$ cat src/rtl/fp_add_seq_ctrl.sv
// Multi-cycle floating-point add/sub sequencer: swap -> align -> add/sub -> normalise,
// one shift per clock, with valid/ready handshakes and one operation in flight.
module fp_add_seq_ctrl #(
  parameter int MAN_W = 10,
  parameter int EXP_W = 5
) (
  input  logic             clk,
  input  logic             rst,
  input  logic             in_valid,
  output logic             in_ready,
  input  logic             op_sub,
  input  logic             a_sgn,
  input  logic [EXP_W-1:0] a_exp,
  input  logic [MAN_W-1:0] a_man,
  input  logic             b_sgn,
  input  logic [EXP_W-1:0] b_exp,
  input  logic [MAN_W-1:0] b_man,
  output logic             out_valid,
  input  logic             out_ready,
  output logic             res_sgn,
  output logic [EXP_W-1:0] res_exp,
  output logic [MAN_W-1:0] res_man,
  output logic             overflow,
  output logic             busy
);

  typedef enum logic [2:0] {
    S_IDLE, S_SWAP, S_ALIGN, S_ADD, S_NORM, S_DONE
  } state_t;

  localparam logic [EXP_W-1:0] EXP_MAX = '1;
  localparam logic [EXP_W-1:0] MAN_W_E = EXP_W'(MAN_W);

  state_t           state_q, state_d;
  logic             sub_q;
  logic             l_sgn, s_sgn;
  logic [EXP_W-1:0] l_exp, s_exp, d_q;
  logic [MAN_W-1:0] l_man, s_man;
  logic [MAN_W:0]   sum;
  logic [EXP_W-1:0] diff;
  logic             swap;
  logic             accept;

  assign in_ready  = (state_q == S_IDLE);
  assign busy      = (state_q != S_IDLE);
  assign out_valid = (state_q == S_DONE);
  assign accept    = in_valid && in_ready;

  // Larger exponent wins; on equal exponents the larger mantissa wins, ties keep a.
  assign swap = (s_exp > l_exp) || ((s_exp == l_exp) && (s_man > l_man));
  assign diff = swap ? (s_exp - l_exp) : (l_exp - s_exp);
  assign sum  = sub_q ? ({1'b0, l_man} - {1'b0, s_man}) : ({1'b0, l_man} + {1'b0, s_man});

  always_ff @(posedge clk) begin
    if (rst) state_q <= S_IDLE;
    else     state_q <= state_d;
  end

  always_comb begin
    // NOTE: next state defaults to the current state so every path assigns it and no latch is inferred.
    state_d = state_q;
    unique case (state_q)
      S_IDLE:  if (accept) state_d = S_SWAP;
      S_SWAP:  state_d = (diff == '0) ? S_ADD : S_ALIGN;
      S_ALIGN: if ((d_q > MAN_W_E) || (d_q == EXP_W'(1))) state_d = S_ADD;
      S_ADD:   state_d = S_NORM;
      S_NORM:  if (res_man[MAN_W-1] || (res_exp == '0)) state_d = S_DONE;
      S_DONE:  if (out_ready) state_d = S_IDLE;
      default: state_d = S_IDLE;
    endcase
  end

  // NOTE: the operand working registers are always loaded on accept before use, so only the visible outputs are reset.
  always_ff @(posedge clk) begin
    if (rst) begin
      res_sgn  <= 1'b0;
      res_exp  <= '0;
      res_man  <= '0;
      overflow <= 1'b0;
    end else begin
      unique case (state_q)
        S_IDLE: if (accept) begin
          l_sgn    <= a_sgn;
          l_exp    <= a_exp;
          l_man    <= a_man;
          s_sgn    <= b_sgn ^ op_sub;
          s_exp    <= b_exp;
          s_man    <= b_man;
          sub_q    <= a_sgn != (b_sgn ^ op_sub);
          overflow <= 1'b0;
        end
        S_SWAP: begin
          if (swap) begin
            l_sgn <= s_sgn;  l_exp <= s_exp;  l_man <= s_man;
            s_sgn <= l_sgn;  s_exp <= l_exp;  s_man <= l_man;
          end
          d_q     <= diff;
          res_sgn <= swap ? s_sgn : l_sgn;
        end
        S_ALIGN: begin
          if (d_q > MAN_W_E) s_man <= '0;
          else               s_man <= {1'b0, s_man[MAN_W-1:1]};
          d_q <= d_q - EXP_W'(1);
        end
        S_ADD: begin
          if (!sub_q && sum[MAN_W]) begin
            if (l_exp == EXP_MAX) begin
              overflow <= 1'b1;
              res_man  <= '1;
              res_exp  <= EXP_MAX;
            end else begin
              res_man <= sum[MAN_W:1];
              res_exp <= l_exp + EXP_W'(1);
            end
          end else if (sum == '0) begin
            res_sgn <= 1'b0;
            res_exp <= '0;
            res_man <= '0;
          end else begin
            res_man <= sum[MAN_W-1:0];
            res_exp <= l_exp;
          end
        end
        S_NORM: if (!res_man[MAN_W-1] && (res_exp != '0)) begin
          res_man <= {res_man[MAN_W-2:0], 1'b0};
          res_exp <= res_exp - EXP_W'(1);
        end
        default: ;
      endcase
    end
  end

endmodule

$ cat config.mk
export PLATFORM = ihp-sg13g2
export DESIGN_NAME = fp_add_seq_ctrl
export DESIGN_NICKNAME = d
export VERILOG_FILES = /design/src/rtl/fp_add_seq_ctrl.sv
export SDC_FILE = /design/constraint.sdc
export NUM_CORES = 1
export LEC_CHECK = 0
export BUFFER_PORTS_ARGS = -buffer_cell sg13g2_buf_2
export CORE_MARGIN = 24
export CORE_UTILIZATION = 52
export CTS_BUF_LIST = sg13g2_buf_16
export CTS_CLUSTER_DIAMETER = 40
export DETAILED_ROUTE_END_ITERATION = 12
export PLACE_DENSITY = 0.73
export SYNTH_ARGS = -nofsm -noshare
export SYNTH_HDL_FRONTEND = slang
export SYNTH_SLANG_ARGS = --single-unit
$ cat constraint.sdc
create_clock -name clk -period 2.6 [get_ports clk]
set_input_delay 0.52 -clock clk [delete_from_list [all_inputs] [get_ports clk]]
set_output_delay 0.52 -clock clk [all_outputs]
set_load 0.005 [all_outputs]
Yosys cells after proc, flatten, opt, wreduce, memory -nomap -nowiden:

Cells that the tools add are included.
Widths: inputs -> output; s select.

* word-level logic and storage cells: 119
* bits of input ports: 37
* output and inout bits: 20
* register bits after elaboration: 58

* bitwise gates (word level): 2
* order comparisons: 3
* muxes and demuxes: 45
* $add $sub $neg: 7
* eq/ne operators: 19
* reduce and logical (&&, ||, !) cells: 30

Operator list (number)
* $mux 10: 8
* $mux 5: 9
* $pmux 10 s2: 2
* $pmux 5 s2: 4
* $pmux 10 s3: 1
* $pmux 3 s6: 1
* $ne 2x2->1 const B: 8
* $reduce_and 4->1: 4
* $mux 3: 4
* $add 10x10->11: 1
* $logic_not 11->1: 1
* $mux 11: 1
* $sub 10x10->11: 1
* $gt 10x10->1: 1
* $logic_not 5->1: 2
* $mux 1: 10
* $reduce_bool 2->1: 5
* $sub 5x1->5 const B: 2
* $sub 5x5->5: 2
* $mux 9: 1
* $reduce_and 3->1: 3
* $pmux 1 s2: 4
* $eq 3x2->1 const B: 2
* $eq 3x3->1 const B: 2
* 18 further kinds: 27

Longest topological paths before layout:

Gate-level depths: netlist of run 1.

* depth in word-level cells: 7
* mapped depth: 13
* depth with buffers taken out: 10

Least setup slack after synthesis of run 1:

Ideal clock, no wire load.

* kind: reg2reg
* start: register l_man[6]
* end: register l_man[9]
* setup time: 0.118 ns
* setup slack: 0.703 ns
* arrival: 1.778 ns
* buffers on the path: 3
* stages on the path, launching flop included: 14
* period minus slack after synthesis: 1.897 ns
* data required time: 2.482 ns
* cells stage by stage: dfrbpq_1 > buf_16 > xor2_1 > nor3_1 > or4_1 > a221oi_1 > a21o_2 > a221oi_1 > nor3_2 > buf_8 > mux2_1 > nand2_2 > buf_8 > mux2_1

* cells in the longest elaborated chain, start to end: 5

Ends and longest elaborated chain
* from (decl): RTL line 38 `logic [MAN_W-1:0] l_man, s_man;`
* from (signal assigned): RTL line 85 `l_man <= a_man;`
* from (signal assigned): RTL line 94 `l_sgn <= s_sgn; l_exp <= s_exp; l_man <= s_man;`
* $gt 10x10->1: RTL line 50 `assign swap = (s_exp > l_exp) || ((s_exp == l_exp) && (s_man > l_man));`
* $logic_and 1x1->1: RTL line 50
* $logic_or 1x1->1: RTL line 50
* $ne 2x2->1 (no line)
* $reduce_and 4->1 (no line)

No other way between the ends.
A chain may end at the register's enable or synchronous reset.

Worst setup path after layout of run 1:

* start: register l_man[6]
* end: register s_man[8]

* cells in the longest elaborated chain, start to end: 5

Ends and longest elaborated chain
* $gt 10x10->1: RTL line 50
* $logic_and 1x1->1: RTL line 50
* $logic_or 1x1->1: RTL line 50
* $ne 2x2->1 (no line)
* $reduce_and 4->1 (no line)
* to (signal assigned): RTL line 88 `s_man <= b_man;`
* to (signal assigned): RTL line 95 `s_sgn <= l_sgn; s_exp <= l_exp; s_man <= l_man;`
* to (signal assigned): RTL line 102 `else s_man <= {1'b0, s_man[MAN_W-1:1]};`
* to (decl): RTL line 38

No other way between the ends.

==> results of run 1 <==
==> state kept, by name, indices dropped and copies added, names as in the netlist, 3 cells and up <==
signal / cells
l_exp: 5
d_q: 5
state_q: 3
l_man: 10
s_man: 10
s_exp: 5
res_man: 10
res_exp: 5
==> logic make-up (layout without fill, tap and decap cells) <==
kind of cell / after synthesis / in the layout
AO/OA/AOI/OAI: 183 / 183
XOR/XNOR: 27 / 27
buffers and inverters: 93 / 162
flip-flops: 58 / 58
multiplexers: 52 / 52
other: 1 / 58
AND/OR/NAND/NOR: 254 / 254
==> worst max-delay path: cells and delay by family, from the launching register on <==
family / cells / cell delay, ns
buffers and inverters: 3 / 0.41
and+or+nand+nor: 3 / 0.64
muxes: 1 / 0.16
AOI/OAI and AO/OA: 5 / 0.78
DFF: 1 / 0.18
==> area by class of cell <==
class / instances / area, sq um
clock buffers: 17 / 771
clock inverters: 6 / 32.7
fillers: 939 / 6430
inverters: 29 / 158
multi-input cells: 516 / 5530
flip-flops and latches: 58 / 2840
tie cells: 58 / 421
repair buffers: 110 / 904
==> metrics by stage <==
stage                     instance area [sq um]  hold slack, ns
after global routing                      10700           0.340
after CTS                                 10700           0.319
after floorplan                            9650           0.290
final                                     10700           0.320
after detailed placement                   9860           0.310
after global placement                     9860           0.312
==> placed cells by master (no fill, tap or decap), types with 17 or more instances in the layout <==
cell type	n
dfrbpq_1	58
nor2b_1	19
tiehi	58
buf_16	17
a221oi_1	35
buf_1	52
and2_1	24
nand2b_1	20
a21oi_1	48
buf_2	58
mux2_1	52
nor3_1	20
inv_1	35
nor2_1	47
nand2_1	69
a22oi_1	26
o21ai_1	57
==> report_power, final <==
group | switching [mW] | internal, mW
registers | 0.311 | 1.73
logic | 1.94 | 1.51
clock network | 0.361 | 0.947
total | 2.61 | 4.19
==> per-layer routing <==
layer	vias up	routed length [um]	GRT usage, %
Metal5	-	27	0
Metal2	2284	9940	20.6
Metal4	2	1000	0.270
Metal3	203	8960	13.1
Metal1	2582	-	-
==> worst paths after layout <==
kind | slack (ns) | cells past startpoint | end | from
worst max-delay path | 0.30 | 12 | s_man[8] | l_man[6]
worst min register to register | 0.32 | 2 | overflow | overflow
worst max register to register | 0.30 | 12 | s_man[8] | l_man[6]
worst min-delay path | 0.32 | 2 | overflow | overflow
==> impl_summary.log, run 1 <==
INFO  metric status = complete, but fails checks
INFO  metric failed_checks = max-fanout violations
INFO  metric total_global_routing_overflow = 0
INFO  metric critical-path-slowest-cell = a221oi_1
INFO  metric numCtsBuffers = 17
INFO  metric dominantRegCellSynth = dfrbpq_1
INFO  metric cts_tree = built
INFO  metric post_route_setup_slack = between 0.3 and 0.4 ns
INFO  metric n_antenna_cell = 0
INFO  metric finalSetupViolations = 0
INFO  metric count_of_different_cell_masters_after_synthesis = 36
INFO  metric initial_core_util = 54.0%
INFO  metric post-route-util = approximately 62%
INFO  metric synth-compound-area-share = a little over a fifth
INFO  metric antenna_left = 0
INFO  metric grt_pass1_vias = 5161
INFO  metric antenna_found_initial = 0
INFO  metric path_common_cell = a221oi_1
INFO  metric cts_htree_levels = 4
INFO  metric final_hold_viol_count = 0
INFO  metric cell_at_the_root_of_the_clock_tree = buf_16
INFO  metric critical_path.cell_chain = buf_1, inv_1, a221oi_1, or4_1, a221oi_1, a21o_2, a221oi_1, nor3_2, a22oi_1, or3_1, buf_2, mux2_1
INFO  metric detail_route.drc_violations = 0
INFO  metric rsz0062_at_grt = false
INFO  metric synthesis.area = just over 0.009 sq mm
INFO  metric synth_top_cells_by_count = 69 x nand2_1, 58 x dfrbpq_1, 57 x o21ai_1, 52 x mux2_1, 48 x a21oi_1
INFO  metric area_delta_synth_final = 15.4%
INFO  metric route.final.wire_length = 19900 um
INFO  metric dp_hpwl = 15700 um
INFO  metric cts_sinks = 58
INFO  metric min_period_over_period = 88.4%
INFO  metric wl_per_cell = 25.1 um
INFO  metric io_pins = 57
INFO  metric finalWorstPathRequiredPeriod = 2.30 ns
INFO  metric detailedPlace.worstSlack = 0.384 ns
INFO  metric postCtsSetupBuffers = 0
INFO  metric finClkSkew = 0.0252 ns
INFO  metric routability_congestion_estimate = 0.500
INFO  metric grt_pass1_wl = 32400 um
INFO  metric yosys.area_share.xor_xnor = roughly 4.2%
INFO  metric worst_slew_margin_rel = 87.6%
INFO  metric num_vias = 5071
INFO  metric layout.cells.non_filler = 794
INFO  metric post_synth_and_or_nand_nor_area_fraction = 24.2%
INFO  metric postCtsHoldBufs = 0
INFO  metric ys_top_cells_by_area = dfrbpq_1 31%, mux2_1 10%, o21ai_1 5.6%, a221oi_1 5.5%, nand2_1 5.4%
INFO  metric slew_violations = 0
INFO  metric grt_max_degree = 17
INFO  metric design.die.area = 0.0329 sq mm
INFO  metric syn-instance-count = 668
INFO  metric synth.largest_area_cell = dfrbpq_1
INFO  metric max-vdd-ir-drop = 11.1 mV
INFO  metric critical_path_class = flop to flop
INFO  metric die_wd = 181 um
INFO  metric fmax = 435 MHz
INFO  metric die_h = 181 um
INFO  metric ff_latch_count_synth = 58
INFO  metric timing.critical_path.from_type = flop
INFO  metric worstMarginPinSlew = a little over 0.3 ns
INFO  metric tapCellCount = 0
INFO  metric fp-row-count = 34
INFO  metric synthMuxAreaShare = about 10%
INFO  metric timing.hold.worst.class = flop to flop
INFO  metric timing.max_cap.violations = 0
INFO  metric timing.critical_path.fanout_max = 8
INFO  metric layout.nets = 827
INFO  metric post-layout-total-power = 6.80 mW
INFO  metric max_fanout_violation_count = 1
INFO  metric place.port_buffers = 56
INFO  metric yosysTopAreaCellShare = a little under a third
INFO  metric yosys_warnings = 1
INFO  metric p_leak = 460 nW
INFO  metric gr-usage-all-layers = between 8 and 9%
INFO  metric drt-initial-drc-count = 342
INFO  metric post_cts_resized = 0
INFO  metric largest_family_of_logic_cells_by_synthesized_area = simple AND/OR/NAND/NOR gates
INFO  metric floorplan.core_area = between 0.015 and 0.02 sq mm
INFO  metric timing.critical_path.slowest_cell_delay = around 0.26 ns
INFO  metric end_kind = flop
INFO  metric synth.avg_cell_area = 13.8 sq um
INFO  metric cts_buffer_depth = 2
INFO  metric yosysSeqAreaShare = 30.8%
INFO  metric yosys.cell_count.top_type = nand2_1
INFO  metric worst_skew_pair.late_latency = 0.22 ns
INFO  metric critPathRequiredTime = 2.68 ns
INFO  metric drive_above_1_share = approximately a tenth
INFO  metric worst-endpoint-arrival = 2.38 ns
INFO  metric clk_pin_slew_worst_paths = 0.02 ns
INFO  metric route.detailed.vias_per_inst = 6.39
INFO  metric dr.pass1.iters = 4
INFO  metric power_per_cell_area = 638 mW/mm^2
INFO  metric tns = 0 ns
INFO  metric post_placement_cell_count = 771
Note: power is estimated with default switching activity, not from simulation.
==> run 2, diff against run 1 <==
Settings changed: CORE_UTILIZATION 52 to 35, PLACE_DENSITY 0.73 to 0.53.
==> run 2 against run 1 <==
Compared with the run above:
- the run still ends with max-fanout violations unresolved
- via count decreased by 1.2%
- final area grew 0.24%
- critical endpoint is now s_man[2]
- total power rose by 0.12%
- cell count grew 0.38%
- clock skew shrank 0.013 ns
- sequential cell count stayed put
- critical path depth fell by 1
- core utilization decreased by 21 points
==> impl_summary.log, run 2 (synthesis gave the netlist of run 1 again) <==
INFO  metric status = complete, but fails checks
INFO  metric failed_checks = max-fanout violations
INFO  metric wl_metal4 = 887 um
INFO  metric numCtsBuffers = 17
INFO  metric cp.depth = 11
INFO  metric power_per_cell_area = 637 mW/mm^2
INFO  metric timing.critical_path.fanout_max = 7
INFO  metric fmax = around 440 MHz
INFO  metric cts_tree = built
INFO  metric io_pins = 57
INFO  metric timing.hold.worst.class = flop to flop
INFO  metric end_kind = flop
INFO  metric tns = 0 ns
INFO  metric cell_at_the_root_of_the_clock_tree = buf_16
INFO  metric antenna_found_initial = 0
INFO  metric placement.cell_area = about 0.01 sq mm
INFO  metric fin_worst_hold_slack = 0.316 ns
INFO  metric floorplan.core_area = 0.0258 sq mm
INFO  metric cts_sinks = between 50 and 60
INFO  metric max_fanout_violation_count = 1
INFO  metric path_common_cell = a221oi_1
INFO  metric design.die.area = ~0.044 sq mm
INFO  metric grt_pass1_wl = 33000 um
INFO  metric worst_skew_pair.late_latency = 0.22 ns
INFO  metric wl_per_cell = about 27 um
INFO  metric route.detailed.vias_per_inst = 6.28
INFO  metric metal2_length = approximately 11000 um
INFO  metric routability_congestion_estimate = ~0.49
INFO  metric antenna_left = 0
INFO  metric critical_path_buf_inv_count = 1
INFO  metric post_placement_cell_count = 774
INFO  metric die_h = 210 um
INFO  metric critPathRequiredTime = 2.70 ns
INFO  metric detail_route.drc_violations = 0
INFO  metric slew_violations = 0
INFO  metric min_period_over_period = 88.4%
INFO  metric metal3_length = 9120 um
INFO  metric cts_htree_levels = 4
INFO  metric clk_pin_slew_worst_paths = 0.02 ns
INFO  metric area_delta_synth_final = 15.7%
INFO  metric worstMarginPinSlew = 0.313 ns
INFO  metric timing.critical_path.from_type = flop
INFO  metric max-vdd-ir-drop = about 29 mV
INFO  metric layout.cells.non_filler = 797
INFO  metric postLayoutCellArea = around 0.011 sq mm
INFO  metric postCtsSetupBuffers = 0
INFO  metric num_vias = 5008
INFO  metric tapCellCount = 0
INFO  metric place.port_buffers = 56
INFO  metric critical_path.cell_chain = xor2_1, nor3_1, or4_1, a221oi_1, a21o_2, a221oi_1, nor3_2, a22oi_1, or3_1, buf_1, mux2_1
INFO  metric final_cell_mix = 69 x nand2_1, 60 x buf_2, 58 x dfrbpq_1, 58 x tiehi, 57 x o21ai_1
INFO  metric layout.cells.most_common = nand2_1
INFO  metric rsz0062_at_grt = false
INFO  metric route.final.wire_length = between 20000 and 25000 um
INFO  metric family_with_the_most_delay_on_the_worst_path = simple AND/OR/NAND/NOR gates
INFO  metric worst-endpoint-arrival = between 2 and 2.5 ns
INFO  metric finalSetupViolations = 0
INFO  metric post-route-util = 41.5%
INFO  metric critical-path-slowest-cell = or3_1
INFO  metric gr-usage-all-layers = 6.46%
INFO  metric p_leak = 988 nW
INFO  metric die_wd = ~210 um
INFO  metric grt_pass1_vias = 4956
INFO  metric initial_core_util = 35.8%
INFO  metric worst_slew_margin_rel = 87.5%
INFO  metric postCtsHoldBufs = 0
INFO  metric reg_top3 = l_man x10, res_man x10, s_man x10
INFO  metric dr.pass1.iters = 4
INFO  metric critical_path_class = flop to flop
INFO  metric fp-row-count = 42
INFO  metric timing.critical_path.slowest_cell_delay = 0.29 ns
INFO  metric timing.max_cap.violations = 0
INFO  metric finClkSkew = 0.0119 ns
INFO  metric layout.nets = between 800 and 900
INFO  metric total_global_routing_overflow = 0
INFO  metric drive_above_1_share = between 10% and 20%
INFO  metric rr_worst_depth = 11
INFO  metric finalWorstPathRequiredPeriod = 2.30 ns
INFO  metric whs_path_depth = 2
INFO  metric post_cts_resized = 0
INFO  metric grt_max_degree = 17
INFO  metric route.top_layer_used = Metal4
INFO  metric drt-initial-drc-count = 334
INFO  metric dp_hpwl = 17300 um
INFO  metric cts_buffer_depth = 2
INFO  metric n_antenna_cell = 0
INFO  metric final_hold_viol_count = 0
-- run 2: power by group --
| part | switching [mW] | internal (mW) |
|---|---|---|
| Combinational | 1.94 | 1.52 |
| Clock | 0.353 | 0.947 |
| Sequential | 0.317 | 1.73 |
| Total | 2.61 | 4.20 |
-- run 2: worst paths after layout --
path               from    endpoint  slack, ns
max            s_man[6]    s_man[2]       0.30
min          res_man[3]  res_man[3]       0.32
max reg2reg    s_man[6]    s_man[2]       0.30
min reg2reg  res_man[3]  res_man[3]       0.32
-- run 2: per-stage QoR --
| step | setup WS (ns) | power, mW |
|---|---|---|
| CTS | 0.299 | 6.85 |
| finish | 0.302 | 6.81 |
| global placement | 0.303 | 5.47 |
| floorplan | 0.703 | 4.83 |
| global route | 0.140 | 7.31 |
| detailed placement | 0.313 | 5.52 |
-- run 2: area by class of cell --
class                   count  area, sq um
fillers                  1680        15100
repair buffers            113          929
clock inverters             6         32.7
multi-input cells         516         5530
tie cells                  58          421
clock buffers              17          771
inverters                  29          158
flip-flops and latches     58         2840
-- run 2: per-layer routing --
layer | vias to the layer above | global-route usage, %
Metal1 | 2593 | -
Metal2 | 2280 | 16.4
Metal3 | 135 | 10.1
Metal4 | 0 | 0
Metal5 | - | 0
-- run 2: tightest hold or removal path: cells and delay by family (launching register included) --
kind            cells  cell delay, ns
flops               1            0.18
compound gates      1            0.06
buf+inv             1            0.04
==> run 3, diff against run 2 <==
Settings changed: PLACE_DENSITY 0.53 to 0.55.
Clock period 2.6 ns to 2 ns, I/O delays scaled along.
==> run 3 against run 2 <==
Compared with the run above:
- critical path type unchanged
- the flow still finishes with violations (max-fanout violations)
- largest power group unchanged
- worst hold slack improved by 0.0054 ns
- final area rose by 5.7%
- maximum frequency rose by 19%
- clock power rose by 29%
- critical endpoint is now s_man[6]
- highest routed layer unchanged
- largest cell class unchanged
- first-iteration DRC count fell by 34%
==> impl_summary.log, run 3 (synthesis gave the netlist of run 1 again) <==
INFO  metric status = complete, but fails checks
INFO  metric failed_checks = max-fanout violations
INFO  metric route.detailed.vias_per_inst = 6.11
INFO  metric die_h = 210 um
INFO  metric timing.critical_path.fanout_max = 8
INFO  metric layout.cells.non_filler = 861
INFO  metric tapCellCount = 0
INFO  metric post_placement_cell_count = 811
INFO  metric total_global_routing_overflow = 0
INFO  metric worst-endpoint-arrival = 2.02 ns
INFO  metric design.die.area = roughly 0.044 sq mm
INFO  metric layout.nets = 894
INFO  metric timing.critical_path.from_type = flop
INFO  metric worst_slew_margin_rel = roughly nine tenths
INFO  metric slew_violations = 0
INFO  metric finClkSkew = 0.00887 ns
INFO  metric clk_pin_slew_worst_paths = 0.02 ns
INFO  metric dr.pass1.iters = 4
INFO  metric route.final.wire_length = between 20000 and 25000 um
INFO  metric postCtsHoldBufs = 0
INFO  metric io_pins = 57
INFO  metric grt_pass1_wl = 33400 um
INFO  metric post-route-util = around 44%
INFO  metric min_period_over_period = 96.4%
INFO  metric max_fanout_violation_count = 1
INFO  metric setup.worst_path.start = l_man[6]
INFO  metric finalWorstPathRequiredPeriod = 1.93 ns
INFO  metric fmax = between 500 and 600 MHz
INFO  metric layout.cells.most_common = buf_1
INFO  metric worst_skew_pair.late_latency = 0.22 ns
INFO  metric timing.max_cap.violations = 0
INFO  metric grt_pass1_vias = between 5000 and 6000
INFO  metric timing.hold.worst.class = flop to flop
INFO  metric p_leak = between 900 and 1000 nW
INFO  metric worstMarginPinSlew = 0.277 ns
INFO  metric cts_buffer_depth = 2
INFO  metric final_cell_mix = 104 x buf_1, 69 x buf_2, 68 x nand2_1, 58 x tiehi, 57 x o21ai_1
INFO  metric critPathRequiredTime = 2.10 ns
INFO  metric initial_core_util = 35.8%
INFO  metric finalSetupViolations = 0
INFO  metric critical_path_class = flop to flop
INFO  metric antenna_found_initial = 0
INFO  metric gr-usage-all-layers = 6.43%
INFO  metric floorplan.core_area = 0.0258 sq mm
INFO  metric detail_route.drc_violations = 0
INFO  metric drt-initial-drc-count = 222
INFO  metric post_route_setup_slack = 0.0720 ns
INFO  metric regToRegStartpoint = l_man[6]
INFO  metric cts_sinks = 58
INFO  metric wl_per_cell = 24.9 um
INFO  metric fin_worst_hold_slack = 0.322 ns
INFO  metric reg_top3 = l_man x10, res_man x10, s_man x10
INFO  metric cts_htree_levels = 4
INFO  metric grt_max_degree = 17
INFO  metric max-vdd-ir-drop = roughly 15 mV
INFO  metric rsz0062_at_grt = true
INFO  metric routability_congestion_estimate = 0.497
INFO  metric num_vias = 5262
INFO  metric detailedPlace.worstSlack = -0.0603 ns
INFO  metric n_antenna_cell = 0
INFO  metric die_wd = around 210 um
INFO  metric drive_above_1_share = between 10% and 20%
INFO  metric end_kind = flop
INFO  metric fp-row-count = 42
INFO  metric numCtsBuffers = 17
INFO  metric area_delta_synth_final = 22.3%
INFO  metric beginning_of_the_worst_hold_path = res_man[7]
INFO  metric power_per_cell_area = about 830 mW/mm^2
INFO  metric dp_hpwl = 17500 um
INFO  metric place.port_buffers = 56
INFO  metric final_hold_viol_count = 0
INFO  metric antenna_left = 0
INFO  metric cell_at_the_root_of_the_clock_tree = buf_16
INFO  metric cts_tree = built
## run 3: area by class of cell
cell class,instances,area [sq um]
Tie cell,58,421
Fill cell,1641,14500
Multi-Input combinational cell,516,5590
Clock buffer,17,771
Timing Repair Buffer,177,1460
Clock inverter,6,32.7
Inverter,29,160
Sequential cell,58,2860
## run 3: worst paths after layout
path	to	slack, ns	depth (start not counted)
setup / recovery	s_man[6]	0.07	12
hold reg to reg	res_man[7]	0.32	2
setup reg to reg	s_man[6]	0.07	12
hold / removal	res_man[7]	0.32	2
## run 3: metal layers
| layer | up-vias | wire [um] | part of all wire (%) | GRT usage (%) |
|---|---|---|---|---|
| Metal2 | 2375 | 11800 | 55 | 16.5 |
| Metal1 | 2726 | - | - | - |
| Metal4 | 0 | 777 | 3.6 | 0.137 |
| Metal3 | 161 | 8910 | 42 | 9.83 |
| Metal5 | - | 0 | 0 | 0 |
## run 3: where the power goes
group          switching (mW)  internal [mW]  total (mW)
Sequential              0.414           2.27        2.68
Combinational            2.64           2.31        4.95
Clock                   0.451           1.23        1.68
Total                    3.50           5.81        9.32
## run 3: what timing repair did
action	4_1_cts	5_1_grt
pin swaps	2	23
setup buffers	5	23
setup endpoints to repair	29	52
resized for setup	0	25
## run 3: critical path: stages, from the launching register on
cell and delay [ns]:
dfrbpq_2 0.19, buf_1 0.08, nor2b_2 0.06, nor3_1 0.06, or4_1 0.20, a221oi_1 0.23
a21o_2 0.19, a221oi_1 0.09, nor3_2 0.13, a22oi_1 0.10, or3_1 0.22, buf_8 0.12
mux2_1 0.13
## run 3: metrics by stage
step / instance area, sq um / setup TNS, ns / total power, mW
final: 11300 / 0 / 9.32
after global routing: 11300 / -0.339 / 10.0
after CTS: 11000 / 0 / 9.10
after detailed placement: 10200 / -1.03 / 7.36
after global placement: 10200 / 0 / 7.27
after floorplan: 9650 / 0 / 6.28
